--- config.mk ---
export PLATFORM = ihp-sg13g2
export DESIGN_NAME = disparity_wta
export DESIGN_NICKNAME = d
export VERILOG_FILES = /design/src/rtl/disparity_wta.sv
export SDC_FILE = /design/constraint.sdc
export NUM_CORES = 1
export LEC_CHECK = 0
export BUFFER_PORTS_ARGS = -buffer_cell sg13g2_buf_4
export CAP_MARGIN = 20
export CORE_MARGIN = 22
export CORE_UTILIZATION = 50
export CTS_CLUSTER_DIAMETER = 200
export DETAILED_ROUTE_END_ITERATION = 10
export GPL_TIMING_DRIVEN = 0
export PLACE_DENSITY_LB_ADDON = 0.1
export SLEW_MARGIN = 20
export SYNTH_ARGS = -nofsm -noshare
export SYNTH_HDL_FRONTEND = slang
export SYNTH_SLANG_ARGS = --single-unit
--- constraint.sdc ---
create_clock -name iClk -period 1.5 [get_ports iClk]
set_input_delay 0.075 -clock iClk [delete_from_list [all_inputs] [get_ports iClk]]
set_output_delay 0.075 -clock iClk [all_outputs]
set_load 0.02 [all_outputs]
--- src/rtl/disparity_wta.sv ---
// Winner-take-all disparity selector: scans NDISP Hamming costs per pixel,
// keeps the lowest and second-lowest cost, and hands the winner to the
// depth writer over a valid/ready handshake.
module disparity_wta #(
  parameter int unsigned COST_W = 32,
  parameter int unsigned NDISP  = 64,
  parameter int unsigned DISP_W = 6
) (
  input  logic              iClk,
  input  logic              iReset,
  input  logic [COST_W-1:0] iCost,
  input  logic              iValid,
  output logic              oReady,
  input  logic              iClear,
  output logic              oValid,
  input  logic              iReady,
  output logic [DISP_W-1:0] oDisp,
  output logic [COST_W-1:0] oMinCost,
  output logic [COST_W-1:0] oSecondCost
);

  localparam logic [DISP_W-1:0] LAST_IDX = DISP_W'(NDISP - 1);

  typedef enum logic {
    ACCUM = 1'b0,
    HOLD  = 1'b1
  } state_t;

  state_t            state;
  logic [DISP_W-1:0] beatIdx;
  logic [COST_W-1:0] minCost;
  logic [COST_W-1:0] secondCost;
  logic [DISP_W-1:0] bestDisp;

  logic [COST_W-1:0] nextMin;
  logic [COST_W-1:0] nextSecond;
  logic [DISP_W-1:0] nextBest;
  logic              isLast;

  // Handshake flags are pure decodes of the state register.
  assign oReady = (state == ACCUM);
  assign oValid = (state == HOLD);
  assign isLast = (beatIdx == LAST_IDX);

  // Running min/second update for the current beat; the first beat seeds it.
  always_comb begin
    nextMin    = minCost;
    nextSecond = secondCost;
    nextBest   = bestDisp;
    if (beatIdx == '0) begin
      nextMin    = iCost;
      nextSecond = '1;
      nextBest   = '0;
    end else if (iCost < minCost) begin
      nextSecond = minCost;
      nextMin    = iCost;
      nextBest   = beatIdx;
    end else if (iCost < secondCost) begin
      nextSecond = iCost;
    end
  end

  // Beat accumulation, result capture on the last beat, and result hold.
  always_ff @(posedge iClk or negedge iReset) begin
    if (!iReset) begin
      state       <= ACCUM;
      beatIdx     <= '0;
      minCost     <= '0;
      secondCost  <= '0;
      bestDisp    <= '0;
      oDisp       <= '0;
      oMinCost    <= '0;
      oSecondCost <= '0;
    end else if (iClear) begin
      state   <= ACCUM;
      beatIdx <= '0;
    end else begin
      case (state)
        ACCUM: begin
          if (iValid) begin
            minCost    <= nextMin;
            secondCost <= nextSecond;
            bestDisp   <= nextBest;
            if (isLast) begin
              oDisp       <= nextBest;
              oMinCost    <= nextMin;
              oSecondCost <= nextSecond;
              beatIdx     <= '0;
              state       <= HOLD;
            end else begin
              beatIdx <= beatIdx + DISP_W'(1);
            end
          end
        end
        HOLD: begin
          if (iReady) begin
            state <= ACCUM;
          end
        end
        default: state <= ACCUM;
      endcase
    end
  end

endmodule

--- ihp-sg13g2_excerpts/config.mk ---
# From ihp-sg13g2/config.mk (excerpt)
# A value set with ?= is a default, which the design's own settings replace.
export DONT_USE_CELLS += \
sg13g2_lgcp_1 \
sg13g2_sighold \
sg13g2_slgcp_1 \
sg13g2_dfrbp_2
export IO_PLACER_V ?= Metal2
export IO_PLACER_H ?= Metal3
export MIN_ROUTING_LAYER    ?= Metal2
export MAX_ROUTING_LAYER    ?= Metal5
--- ihp-sg13g2_excerpts/tech.lef ---
# From ihp-sg13g2/lef/sg13g2_tech.lef (excerpt)
LAYER Metal2
  TYPE ROUTING ;
  DIRECTION VERTICAL ;
  PITCH 0.48 ;
  WIDTH 0.20 ;
END Metal2
LAYER Metal3
  TYPE ROUTING ;
  DIRECTION HORIZONTAL ;
  PITCH 0.42 ;
  WIDTH 0.20 ;
END Metal3
LAYER Metal4
  TYPE ROUTING ;
  DIRECTION VERTICAL ;
  PITCH 0.48 ;
  WIDTH 0.20 ;
END Metal4
LAYER Metal5
  TYPE ROUTING ;
  DIRECTION HORIZONTAL ;
  PITCH 0.42 ;
  WIDTH 0.20 ;
END Metal5
# From ihp-sg13g2/lef/sg13g2_stdcell.lef (excerpt)
SITE CoreSite
  CLASS CORE ;
  SIZE 0.48 BY 3.78 ;
END CoreSite
--- ihp-sg13g2_excerpts/setRC.tcl ---
# From ihp-sg13g2/setRC.tcl (excerpt)
# kohm/um and pF/um, for estimates until the routed wires are extracted.
set_layer_rc -layer Metal2 -resistance 2.53519E-03 -capacitance 1.69121E-04
set_layer_rc -layer Metal3 -resistance 1.54329E-03 -capacitance 1.82832E-04
set_layer_rc -layer Metal4 -resistance 6.31424E-04 -capacitance 1.66454E-04
set_layer_rc -layer Metal5 -resistance 6.84051E-04 -capacitance 8.57431E-05
set_wire_rc -signal -resistance 2.07259E-03 -capacitance 1.73072E-04
set_wire_rc -clock -resistance 2.48603E-03 -capacitance 1.44812E-04
--- ihp-sg13g2_excerpts/cells.lib ---
/* Excerpt of the cell library that the flow read, with its values unchanged. It holds, for a
   selection of cell families, the type with the most total area after synthesis (run 1). It also
   covers part of the worst setup path after layout (run 1). Some of that path's arcs have their
   delay table, with only the index points near the path's slews and loads. Of an arc's conditions,
   only those that set its delay on the path are kept. Further tables are examples, with their first
   few index points only. Everything else is left out. */
/* ihp-sg13g2/lib/sg13g2_stdcell_typ_1p20V_25C.lib */
library (sg13g2_stdcell_typ_1p20V_25C) {
  delay_model : table_lookup;
  capacitive_load_unit (1,pf);
  leakage_power_unit : "1pW";
  time_unit : "1ns";
  voltage_unit : "1V";
  nom_temperature : 25;
  nom_voltage : 1.2;
  operating_conditions (sg13g2_stdcell_typ_1p20V_25C) {
    process : 1;
    temperature : 25;
    voltage : 1.2;
  }
  lu_table_template (TIMING_DELAY_7x7ds1) {
    variable_1 : input_net_transition;
    variable_2 : total_output_net_capacitance;
  }
  power_lut_template (passive_POWER_7x1ds1) {
    variable_1 : input_transition_time;
  }
  cell (sg13g2_a21oi_2) {
    area : 14.5152;
    pin (Y) {
      direction : "output";
      function : "!((A1*A2)+B1)";
      timing () {
        related_pin : "B1";
        timing_sense : negative_unate;
        timing_type : combinational;
        when : "(A1 * !A2)";
        cell_rise (TIMING_DELAY_7x7ds1) {
          index_1 ("0.0186, 0.0966");
          index_2 ("0.001, 0.0468");
          values ( \
            "0.0401992, 0.177198", \
            "0.0660543, 0.212434" \
          );
        }
      }
    }
    pin (A1) {
      direction : "input";
      capacitance : 0.00581304;
    }
    pin (A2) {
      direction : "input";
      capacitance : 0.00608028;
    }
    pin (B1) {
      direction : "input";
      capacitance : 0.00564011;
    }
  }
  cell (sg13g2_and2_1) {
    area : 9.072;
    pin (X) {
      direction : "output";
      function : "(A*B)";
      timing () {
        related_pin : "B";
        timing_sense : positive_unate;
        timing_type : combinational;
        cell_fall (TIMING_DELAY_7x7ds1) {
          index_1 ("0.0186, 0.0966");
          index_2 ("0.001, 0.0234");
          values ( \
            "0.0614448, 0.117965", \
            "0.0973659, 0.155017" \
          );
        }
      }
    }
    pin (A) {
      direction : "input";
      capacitance : 0.00254256;
    }
    pin (B) {
      direction : "input";
      capacitance : 0.00253612;
    }
  }
  cell (sg13g2_buf_16) {
    area : 45.36;
    pin (X) {
      direction : "output";
      function : "A";
      timing () {
        related_pin : "A";
        timing_sense : positive_unate;
        timing_type : combinational;
        cell_fall (TIMING_DELAY_7x7ds1) {
          index_1 ("0.0186, 0.0966");
          index_2 ("0.001, 0.3744");
          values ( \
            "0.0631229, 0.12956", \
            "0.100157, 0.167888" \
          );
        }
      }
    }
    pin (A) {
      direction : "input";
      capacitance : 0.0170499;
    }
  }
  cell (sg13g2_dfrbpq_1) {
    area : 48.9888;
    cell_leakage_power : 510.516;
    pin (Q) {
      direction : "output";
      function : "IQ";
    }
    pin (CLK) {
      direction : "input";
      capacitance : 0.00276968;
      internal_power () {
        rise_power (passive_POWER_7x1ds1) {
          index_1 ("0.0186, 0.0966, 0.174");
          values ( \
            "0.0110468, 0.0106605, 0.0106869" \
          );
        }
      }
    }
    pin (D) {
      direction : "input";
      capacitance : 0.00141962;
    }
    pin (RESET_B) {
      direction : "input";
      capacitance : 0.00508666;
    }
    ff (IQ,IQN) {
      clear : "RESET_B'";
      clocked_on : "CLK";
      next_state : "D";
    }
  }
  cell (sg13g2_mux2_1) {
    area : 18.144;
    cell_leakage_power : 246.339;
    pin (X) {
      direction : "output";
      function : "(!S*A0)+(S*A1)";
    }
    pin (A0) {
      direction : "input";
      capacitance : 0.00278055;
    }
    pin (A1) {
      direction : "input";
      capacitance : 0.00288461;
    }
    pin (S) {
      direction : "input";
      capacitance : 0.00505031;
    }
  }
  cell (sg13g2_nand3_1) {
    area : 9.072;
    pin (Y) {
      direction : "output";
      function : "!(A*B*C)";
      timing () {
        related_pin : "A";
        timing_sense : negative_unate;
        timing_type : combinational;
        cell_fall (TIMING_DELAY_7x7ds1) {
          index_1 ("0.0186, 0.0966, 0.174");
          index_2 ("0.001, 0.0234, 0.039");
          values ( \
            "0.0439296, 0.180243, 0.273306", \
            "0.0694206, 0.217081, 0.310674", \
            "0.0856332, 0.252329, 0.347774" \
          );
        }
      }
    }
    pin (A) {
      direction : "input";
      capacitance : 0.00287977;
    }
    pin (B) {
      direction : "input";
      capacitance : 0.00300949;
    }
    pin (C) {
      direction : "input";
      capacitance : 0.00297917;
    }
  }
  cell (sg13g2_nor4_2) {
    area : 21.7728;
    pin (Y) {
      direction : "output";
      function : "!(A+B+C+D)";
      timing () {
        related_pin : "B";
        timing_sense : negative_unate;
        timing_type : combinational;
        cell_rise (TIMING_DELAY_7x7ds1) {
          index_1 ("0.0186, 0.0966");
          index_2 ("0.001, 0.0468, 0.078");
          values ( \
            "0.106402, 0.381209, 0.565723", \
            "0.131772, 0.407908, 0.592791" \
          );
        }
      }
    }
    pin (A) {
      direction : "input";
      capacitance : 0.00575888;
    }
    pin (B) {
      direction : "input";
      capacitance : 0.00571716;
    }
    pin (C) {
      direction : "input";
      capacitance : 0.00567206;
    }
    pin (D) {
      direction : "input";
      capacitance : 0.00553397;
    }
  }
  cell (sg13g2_o21ai_1) {
    area : 9.072;
    cell_leakage_power : 126.64;
    pin (Y) {
      direction : "output";
      function : "!((A1+A2)*B1)";
    }
    pin (A1) {
      direction : "input";
      capacitance : 0.00337155;
    }
    pin (A2) {
      direction : "input";
      capacitance : 0.0033406;
    }
    pin (B1) {
      direction : "input";
      capacitance : 0.00320963;
    }
  }
  cell (sg13g2_xor2_1) {
    area : 14.5152;
    pin (X) {
      direction : "output";
      function : "(A^B)";
      timing () {
        related_pin : "B";
        timing_sense : positive_unate;
        timing_type : combinational;
        when : "!A";
        cell_fall (TIMING_DELAY_7x7ds1) {
          index_1 ("0.0186, 0.0966");
          index_2 ("0.001, 0.0234");
          values ( \
            "0.0809645, 0.141876", \
            "0.112178, 0.174534" \
          );
        }
      }
    }
    pin (A) {
      direction : "input";
      capacitance : 0.00574527;
    }
    pin (B) {
      direction : "input";
      capacitance : 0.00513561;
    }
  }
}
### Word level (Yosys, flattened, before mapping)

Index checks and enable logic that the tools add are counted.
W data, S select, Z words.

| cells by class | value |
|---|---|
| add/subtract/negate cells | 1 |
| magnitude comparators | 2 |
| eq/ne operators | 2 |
| multiplexer cells | 16 |
| bitwise operators | 2 |
| reduce and logical (&&, ||, !) cells | 5 |

Operator list:

| operator | count |
|---|---|
| $mux W32 | 5 |
| $lt A32 B32 Y1 | 2 |
| $mux W6 | 6 |
| $add A6 B1 Y6 const B | 1 |
| $eq A6 B6 Y1 const B | 1 |
| $logic_not A6 Y1 | 1 |
| $mux W1 | 4 |
| $reduce_and A4 Y1 | 1 |
| $reduce_and A3 Y1 | 1 |
| $ne A2 B2 Y1 const B | 1 |
| $not A1 Y1 | 2 |
| $pmux W1 S2 | 1 |
| $reduce_and A2 Y1 | 1 |
| $reduce_bool A2 Y1 | 1 |

| storage, ports and cells | value |
|---|---|
| flip-flop bits (word level) | 147 |
| input bits | 37 |
| output and inout port bits | 72 |

### Logic depth before layout (Yosys ltp)

Gate-level depths: netlist (run 1).

| depth | value |
|---|---|
| depth in word-level cells | 5 |
| depth in mapped cells | 14 |

### Worst setup path after synthesis (run 1)

Ideal clock, no wire load.

| timing | value |
|---|---|
| path kind | register to register |
| start | reg minCost[12] |
| end | reg minCost[9] |
| arrival | 1499 ps |
| path slack | -121 ps |
| cell stages (with the launch flop) | 15 |
| period minus slack after synthesis | 1621 ps |
| cells stage by stage | dfrbpq_1 > buf_4 > nor2b_1 > nor3_1 > nor3_1 > o21ai_1 > nor4_1 > o21ai_1 > buf_2 > nand3_1 > buf_4 > and2_1 > buf_4 > buf_8 > mux2_1 |

| on the way | value |
|---|---|
| longest elaborated chain between the ends | 3 |

RTL lines:

| element | RTL line | RTL |
|---|---|---|
| start: declaration | 31 | `logic [COST_W-1:0] minCost;` |
| start signal: assignment | 81 | `minCost <= nextMin;` |
| $lt A32 B32 Y1 | 54 | `end else if (iCost < minCost) begin` |
| $mux W32 | 54 |  |
| $mux W32 | 50 | `if (beatIdx == '0) begin` |

Every way passes these cells.
A chain may end at the register's enable or synchronous reset.

### Worst setup path in the final report (run 1)

| timing | value |
|---|---|
| start | reg minCost[15] |
| end | reg minCost[18] |

Same word-level chain as after synthesis.

### Cells and area after synthesis (run 1), for the excerpt's cell types

Instances and area:

| cell | count | area of all instances (um2) |
|---|---|---|
| dfrbpq_1 | 147 | 7201.4 |
| mux2_1 | 111 | 2014.0 |
| o21ai_1 | 78 | 707.6 |
| and2_1 | 63 | 571.5 |
| xor2_1 | 19 | 275.8 |
| nand3_1 | 14 | 127.0 |
| a21oi_2 | 2 | 29.0 |
| types not in the excerpt (24) | 529 | 5017.2 |
| all cells | 963 | 15943.5 |

### Slew, load and delay along the final worst setup path (run 1)

With extracted wires. A load is pins plus wire; the timer also models wire resistance, so a delay can differ from the table's value at that load.

| launch | value |
|---|---|
| path kind | register to register |
| launch clock arrival | 0.3697 ns |

Arc by arc:

| cell | arc | transitions | input wire delay (ns) | slew at the input (ns) | fanout | output load (pF) | arc delay (ns) |
|---|---|---|---|---|---|---|---|
| dfrbpq_2 | CLK -> Q | rise -> fall | 0.0000 | 0.0238 | 2 | 0.0103 | 0.1819 |
| xor2_1 | B -> X | fall -> fall | 0.0000 | 0.0294 | 1 | 0.0085 | 0.1057 |
| a21oi_2 | B1 -> Y | fall -> rise | 0.0001 | 0.0688 | 1 | 0.0039 | 0.0659 |
| nand3_1 | A -> Y | rise -> fall | 0.0000 | 0.0502 | 2 | 0.0122 | 0.1245 |
| buf_1 | A -> X | fall -> fall | 0.0002 | 0.1226 | 1 | 0.0084 | 0.1110 |
| nor4_2 | B -> Y | fall -> rise | 0.0001 | 0.0376 | 1 | 0.0132 | 0.1856 |
| o21ai_1 | A1 -> Y | rise -> fall | 0.0003 | 0.1693 | 1 | 0.0044 | 0.1067 |
| o21ai_1 | A2 -> Y | fall -> rise | 0.0000 | 0.0614 | 1 | 0.0053 | 0.1057 |
| buf_2 | A -> X | rise -> rise | 0.0001 | 0.0914 | 4 | 0.0280 | 0.1327 |
| nand3_1 | A -> Y | rise -> fall | 0.0005 | 0.0677 | 1 | 0.0049 | 0.0851 |
| buf_4 | A -> X | fall -> fall | 0.0000 | 0.0804 | 6 | 0.0310 | 0.1130 |
| and2_1 | B -> X | fall -> fall | 0.0003 | 0.0387 | 1 | 0.0095 | 0.0922 |
| buf_8 | A -> X | fall -> fall | 0.0001 | 0.0396 | 5 | 0.0591 | 0.0932 |
| buf_16 | A -> X | fall -> fall | 0.0007 | 0.0368 | 2 | 0.0375 | 0.0781 |
| buf_16 | A -> X | fall -> fall | 0.0012 | 0.0233 | 8 | 0.0901 | 0.0798 |
| mux2_1 | S -> X | fall -> rise | 0.0045 | 0.0328 | 1 | 0.0039 | 0.1307 |

| at the end point | value |
|---|---|
| arrival | 2.1695 ns |
| data required time | 1.7507 ns |
| path slack | -0.4188 ns |

==> out/metrics.yaml, run 1 <==
stdcell_area_um2: 21600
fillCellCount: 1515
wl_um: 42400
reg2regPathDepth: 15
grt_pass1_wl_um: 63000
grt_start_max_net_pins: 17
vdd_drop_max_mv: 21.9
cts_buffers: 49
status: "complete, but fails checks"
initial_core_util_pct: 50.4
syn_nets: 1000
fin_nets: 1289
critPathMaxStageDelay_ps: 190
die_h_um: 223
synthSimpleGateAreaFrac_pct: 15.9
clock_latency_ps: 380
synth_area_leaders: "dfrbpq_1 (45%), mux2_1 (13%), o21ai_1 (4.4%), a221oi_1 (4.1%), and2_1 (3.6%)"
cts_tree: "built"
wl_metal2_um: 21400
max_freq_mhz: 521
yosysTopAreaCellShare_pct: 45.2
num_rows: 47
clkTransAtPathRegs_ps: 20
syn_to_final_growth_pct: 35.3
cts.sinks: 147
gp_congestion: 0.508
finalHoldViolations: 0
numPortBuffers: 85
p_per_area_nw_per_um2: 680
fp.dieArea_um2: 49500
syn_inst: 963
antenna_found_initial: 0
final_cell_mix: "dfrbpq_1 (139), buf_4 (110), mux2_1 (108)"
rsz0062_at_grt: "true"
synth_comb_area_leader: "simple AND/OR/NAND/NOR gates"
drive_gt1_share_pct: 23.0
wl_per_cell_um: 33.6
synth_top_cell_by_area: "dfrbpq_1"
reg2reg_to: "minCost[18]"
synth_compound_area_share_pct: 15.2
ys_seq_area_share_pct: 45.2
leakagePower_nw: 827
crit-reg2reg-launch: "minCost[15]"
vias: 8230
clockRootBuffer: "buf_8"
violations: "fanout limit, setup timing"
critPathSlowestCell: "nor4_2"
worst_slew_pin_slew_ps: 355
top_layer: "Metal5"
cts.htree.levels: 5
multi_input_area_um2: 7510
syn_area_um2: 15900
setup_slack_ps: -419
critPathMaxFanout: 8
nWellTaps: 0
seq_area_um2: 7220
max_slew_margin_pct: 85.8
min_from: "iCost[17]"
period_needed_ps: 1920
dr_wl_metal3_um: 19000
arrival_ps: 2170
grt_overflow_total: 0
r2r_slack_ps: -420
grt_usage_pct: 11.5
muxShareOfSynthArea_pct: 12.6
dp_hpwl_um: 30900
finalMaxSlewViolations: 0
ys_ff_latch: 147
ys_warn_count: 1
cp.buffers_inverters: 6
critPathCaptureType: "flop"
synth_xor_area_share_pct: 2.46
drcViolationCount: 0
placed_area_um2: 17900
metal4_length_um: 2020
vias_per_cell: 6.52
cp_top_family: "buffers and inverters"
syn-mean-instance-area_um2: 16.6
fin_crit_sh_pct: 128
fin_skew_ps: 9.48
die_w_um: 223
cap_violations: 0
drv_fanout: 1
firstDrtPassIters: 4
drt_iter0_markers: 502
cp_data_required_time_ps: 1750
num_antenna_cells: 0
coreArea_um2: 31600
cp-start-kind: "flop"
drtAntennaViolNets: 0
layout_commonest_cell: "dfrbpq_1"
synthDistinctLibCells: 31
crit_chain: "xor2_1 > a21oi_2 > nand3_1 > buf_1 > nor4_2 > o21ai_1 > o21ai_1 > buf_2 > nand3_1 > buf_4 > and2_1 > buf_8 > buf_16 > buf_16 > mux2_1"
clock_path_buffers: 3
crit_type: "flop to flop"
grt_pass1_vias: 8447
finalSetupViolations: 138
io_pins: 109
holdPathEnd: "oMinCost[17]"
min_path_cells: 3
tns_ps: -48760
hp-class: "primary input to flop"
-- report_power, final --
group | internal [W] | switching [W] | total [W]
clock network | 0.00319 | 0.00146 | 0.00465
logic | 0.00206 | 0.00183 | 0.00389
registers | 0.00582 | 0.000304 | 0.00613
-- cells by family after synthesis --
logic type                after synthesis
and+or+nand+nor                       295
buffers and inverters                 161
AOI/OAI and AO/OA                     222
xor gates and xnor gates               27
muxes                                 111
DFF                                   147
-- cell usage after synthesis --
library cell  instances
buf_2                17
xor2_1               19
nand2_2               2
and3_2                2
buf_8                 8
buf_4                23
mux2_1              111
nor2b_1              31
o21ai_1              78
nand2_1              64
nand3b_1              3
a21oi_1              34
nor4_1                9
nand4_1               6
and4_1                2
inv_2                 1
nand2b_1             34
and3_1                2
dfrbpq_1            147
xnor2_1               8
a22oi_1              38
buf_1                45
or2_1                 5
and2_1               63
inv_1                67
nor2_1               52
nor3_1                6
a21oi_2               2
a21o_1               25
nand3_1              14
a221oi_1             45
-- through the flow --
stage | hold WS [ps] | instances | setup slack (ps) | util [%] | power (W)
2_1_floorplan | 156 | 963 | -43.0 | - | 0.00822
5_1_grt | 5.82 | 1263 | -509 | 68.2 | 0.0151
6_report | 29.1 | 1263 | -419 | 68.2 | 0.0147
3_5_place_dp | 212 | 1127 | -921 | 56.5 | 0.00911
3_3_place_gp | 228 | 1048 | -386 | 54.7 | 0.00896
4_1_cts | 0.0863 | 1252 | -354 | 67.5 | 0.0145
-- registers in the layout (all words and copies together), names as in the netlist --
name,cells
secondCost,32
minCost,32
oSecondCost,32
oValid,1
oDisp,6
oMinCost,32
bestDisp,6
beatIdx,6
-- timing repair --
item | CTS | global route
endpoints found under the hold margin | 39 | 0
resized for setup | 163 | 21
hold buffers | 33 | 0
setup endpoints to repair | 140 | 139
setup buffers | 35 | 13
pin swaps | 53 | 22
-- how the worst max path moves through the flow --
stage | startpoint | end | slack [ps] | cells past startpoint
after floorplan | minCost[12] | minCost[9] | -40 | 14
after global placement | minCost[6] | oMinCost[19] | -390 | 12
after detailed placement | minCost[15] | secondCost[9] | -920 | 16
after CTS | secondCost[27] | oSecondCost[25] | -350 | 13
after global routing | minCost[15] | minCost[18] | -510 | 15
final | minCost[15] | minCost[18] | -420 | 15
-- worst reg2reg max path, stage by stage, from the launching register on --
cell and delay [ps]:
dfrbpq_2 180, xor2_1 110, a21oi_2 70, nand3_1 120
buf_1 110, nor4_2 190, o21ai_1 110, o21ai_1 110
buf_2 130, nand3_1 90, buf_4 110, and2_1 90
buf_8 90, buf_16 80, buf_16 80, mux2_1 140
-- layer usage --
layer	track usage (%)	up-vias
Metal3	18.2	269
Metal5	0	-
Metal2	28.3	3932
Metal4	0.463	4
Metal1	-	4025
-- area by class of cell --
type | instances | area share, %
multi-input combinational | 655 | 34.8
sequential | 147 | 33.4
timing repair buffer | 245 | 17.4
clock buffer | 49 | 6.97
buffer | 86 | 5.29
inverter | 68 | 1.73
clock inverter | 13 | 0.328
Note: power is estimated with default switching activity, not from simulation.
==> run 2: changes to the inputs <==
Settings changed: REMOVE_ABC_BUFFERS set to 1.
==> out/metrics.yaml, run 2 (same netlist as run 1, synthesis figures left out) <==
coreArea_um2: 31600
firstDrtPassIters: 5
drtAntennaViolNets: 0
clockRootBuffer: "buf_8"
hp-class: "primary input to flop"
leakagePower_nw: 848
setup_slack_ps: -441
cts_buffers: 49
cts.sinks: 147
wl_um: 38700
r2r_slack_ps: -440
stdcell_area_um2: 20900
vias: 7944
antenna_found_initial: 0
drt_iter0_markers: 505
power_w: 0.0144
finalHoldViolations: 0
whs_ps: 26.6
min_from: "iCost[25]"
initial_core_util_pct: 50.4
wl_per_cell_um: 31.3
fillCellCount: 1561
finalMaxSlewViolations: 0
clock_path_buffers: 3
grt_start_max_net_pins: 17
dp_hpwl_um: 27400
reg2regPathDepth: 13
tns_ps: -51430
drive_gt1_share_pct: 21.0
layout_commonest_cell: "dfrbpq_1"
numPortBuffers: 108
num_antenna_cells: 0
grt_pass1_wl_um: 58600
fin_util_pct: 66.1
cts_tree: "built"
grt_usage_pct: 10.4
vias_per_cell: 6.43
finalSetupViolations: 138
min_path_cells: 3
syn_to_final_growth_pct: 31.2
nWellTaps: 0
vdd_drop_max_mv: 14.2
reg2reg_to: "oMinCost[7]"
die_h_um: 223
grt_overflow_total: 0
critPathMaxFanout: 8
holdPathEnd: "oMinCost[25]"
clock_latency_ps: 370
crit-reg2reg-launch: "minCost[10]"
final_cell_mix: "dfrbpq_1 (137), buf_4 (118), mux2_1 (111)"
arrival_ps: 2190
drv_fanout: 1
gp_congestion: 0.503
max_freq_mhz: 515
max_slew_margin_pct: 89.7
critPathCaptureType: "flop"
num_rows: 47
period_needed_ps: 1940
p_per_area_nw_per_um2: 688
crit_type: "flop to flop"
grt_pass1_vias: 8222
cp_data_required_time_ps: 1750
clkTransAtPathRegs_ps: 30
status: "complete, but fails checks"
die_w_um: 223
worst_slew_pin_slew_ps: 258
cts.htree.levels: 5
fin_skew_ps: 6.12
cap_violations: 0
placed_area_um2: 17300
io_pins: 109
fp.dieArea_um2: 49500
drcViolationCount: 0
fin_nets: 1261
cp-start-kind: "flop"
violations: "fanout limit, setup timing"
fin_crit_sh_pct: 129
rsz0062_at_grt: "true"
run 2: cell types whose count changed in the layout (fill, tap and decap cells not counted), moves of 3 or more:
cell | before | now
buf_16 | 38 | 25
mux2_1 | 108 | 111
buf_8 | 63 | 67
buf_4 | 110 | 118
buf_2 | 38 | 14
nor2_1 | 47 | 52
mux2_2 | 3 | 0
nor2_2 | 5 | 0
run 2: layer usage:
layer,wire [µm],track usage [%]
Metal2,19400,25.3
Metal3,18100,17.2
Metal4,1240,0
Metal5,9,0
run 2: worst max-delay path by stage:
stage,from,endpoint,slack (ps),depth (start not counted)
global route,minCost[10],oMinCost[7],-540,13
CTS,minCost[10],minCost[0],-440,14
finish,minCost[10],oMinCost[7],-440,13
floorplan,oValid,oMinCost[13],-3270,4
detailed placement,iCost[20],minCost[20],-1820,16
global placement,oValid,oSecondCost[7],-5460,4
run 2: power breakdown:
group	internal, W	total [W]	switching, W
clock network	0.00319	0.00463	0.00144
registers	0.00583	0.00614	0.000314
logic	0.00192	0.00361	0.00169
total	0.0109	0.0144	0.00345
run 2: metrics by stage:
stage,setup WS [ps],instances
floorplan,-3270,870
global placement,-5460,978
detailed placement,-1820,1090
CTS,-443,1218
global route,-536,1235
finish,-441,1235
run 2: final cells by class:
type	instances	area (µm²)	area share, %
multi-input cells	655	7480	35.8
clock inverters	13	70.8	0.338
flip-flops and latches	147	7220	34.5
inverters	68	372	1.78
repair buffers	303	4270	20.4
clock buffers	49	1500	7.19
run 2: repair_timing:
| action | in CTS | in global routing |
|---|---|---|
| setup endpoints to repair | 140 | 140 |
| setup buffers | 41 | 19 |
| hold buffers | 32 | 0 |
| pin swaps | 26 | 35 |
| hold endpoints to repair | 34 | 0 |
| resized for setup | 135 | 46 |
run 2: worst max-delay path, stage by stage (launching register included):
cell and delay [ps]:
dfrbpq_2 180, nand2b_1 100, a221oi_1 180, nor3_2 60
o21ai_1 190, o21ai_1 100, o21ai_1 130, buf_4 150
nand3_1 150, buf_2 140, buf_8 90, buf_16 80
mux2_1 140, mux2_1 120
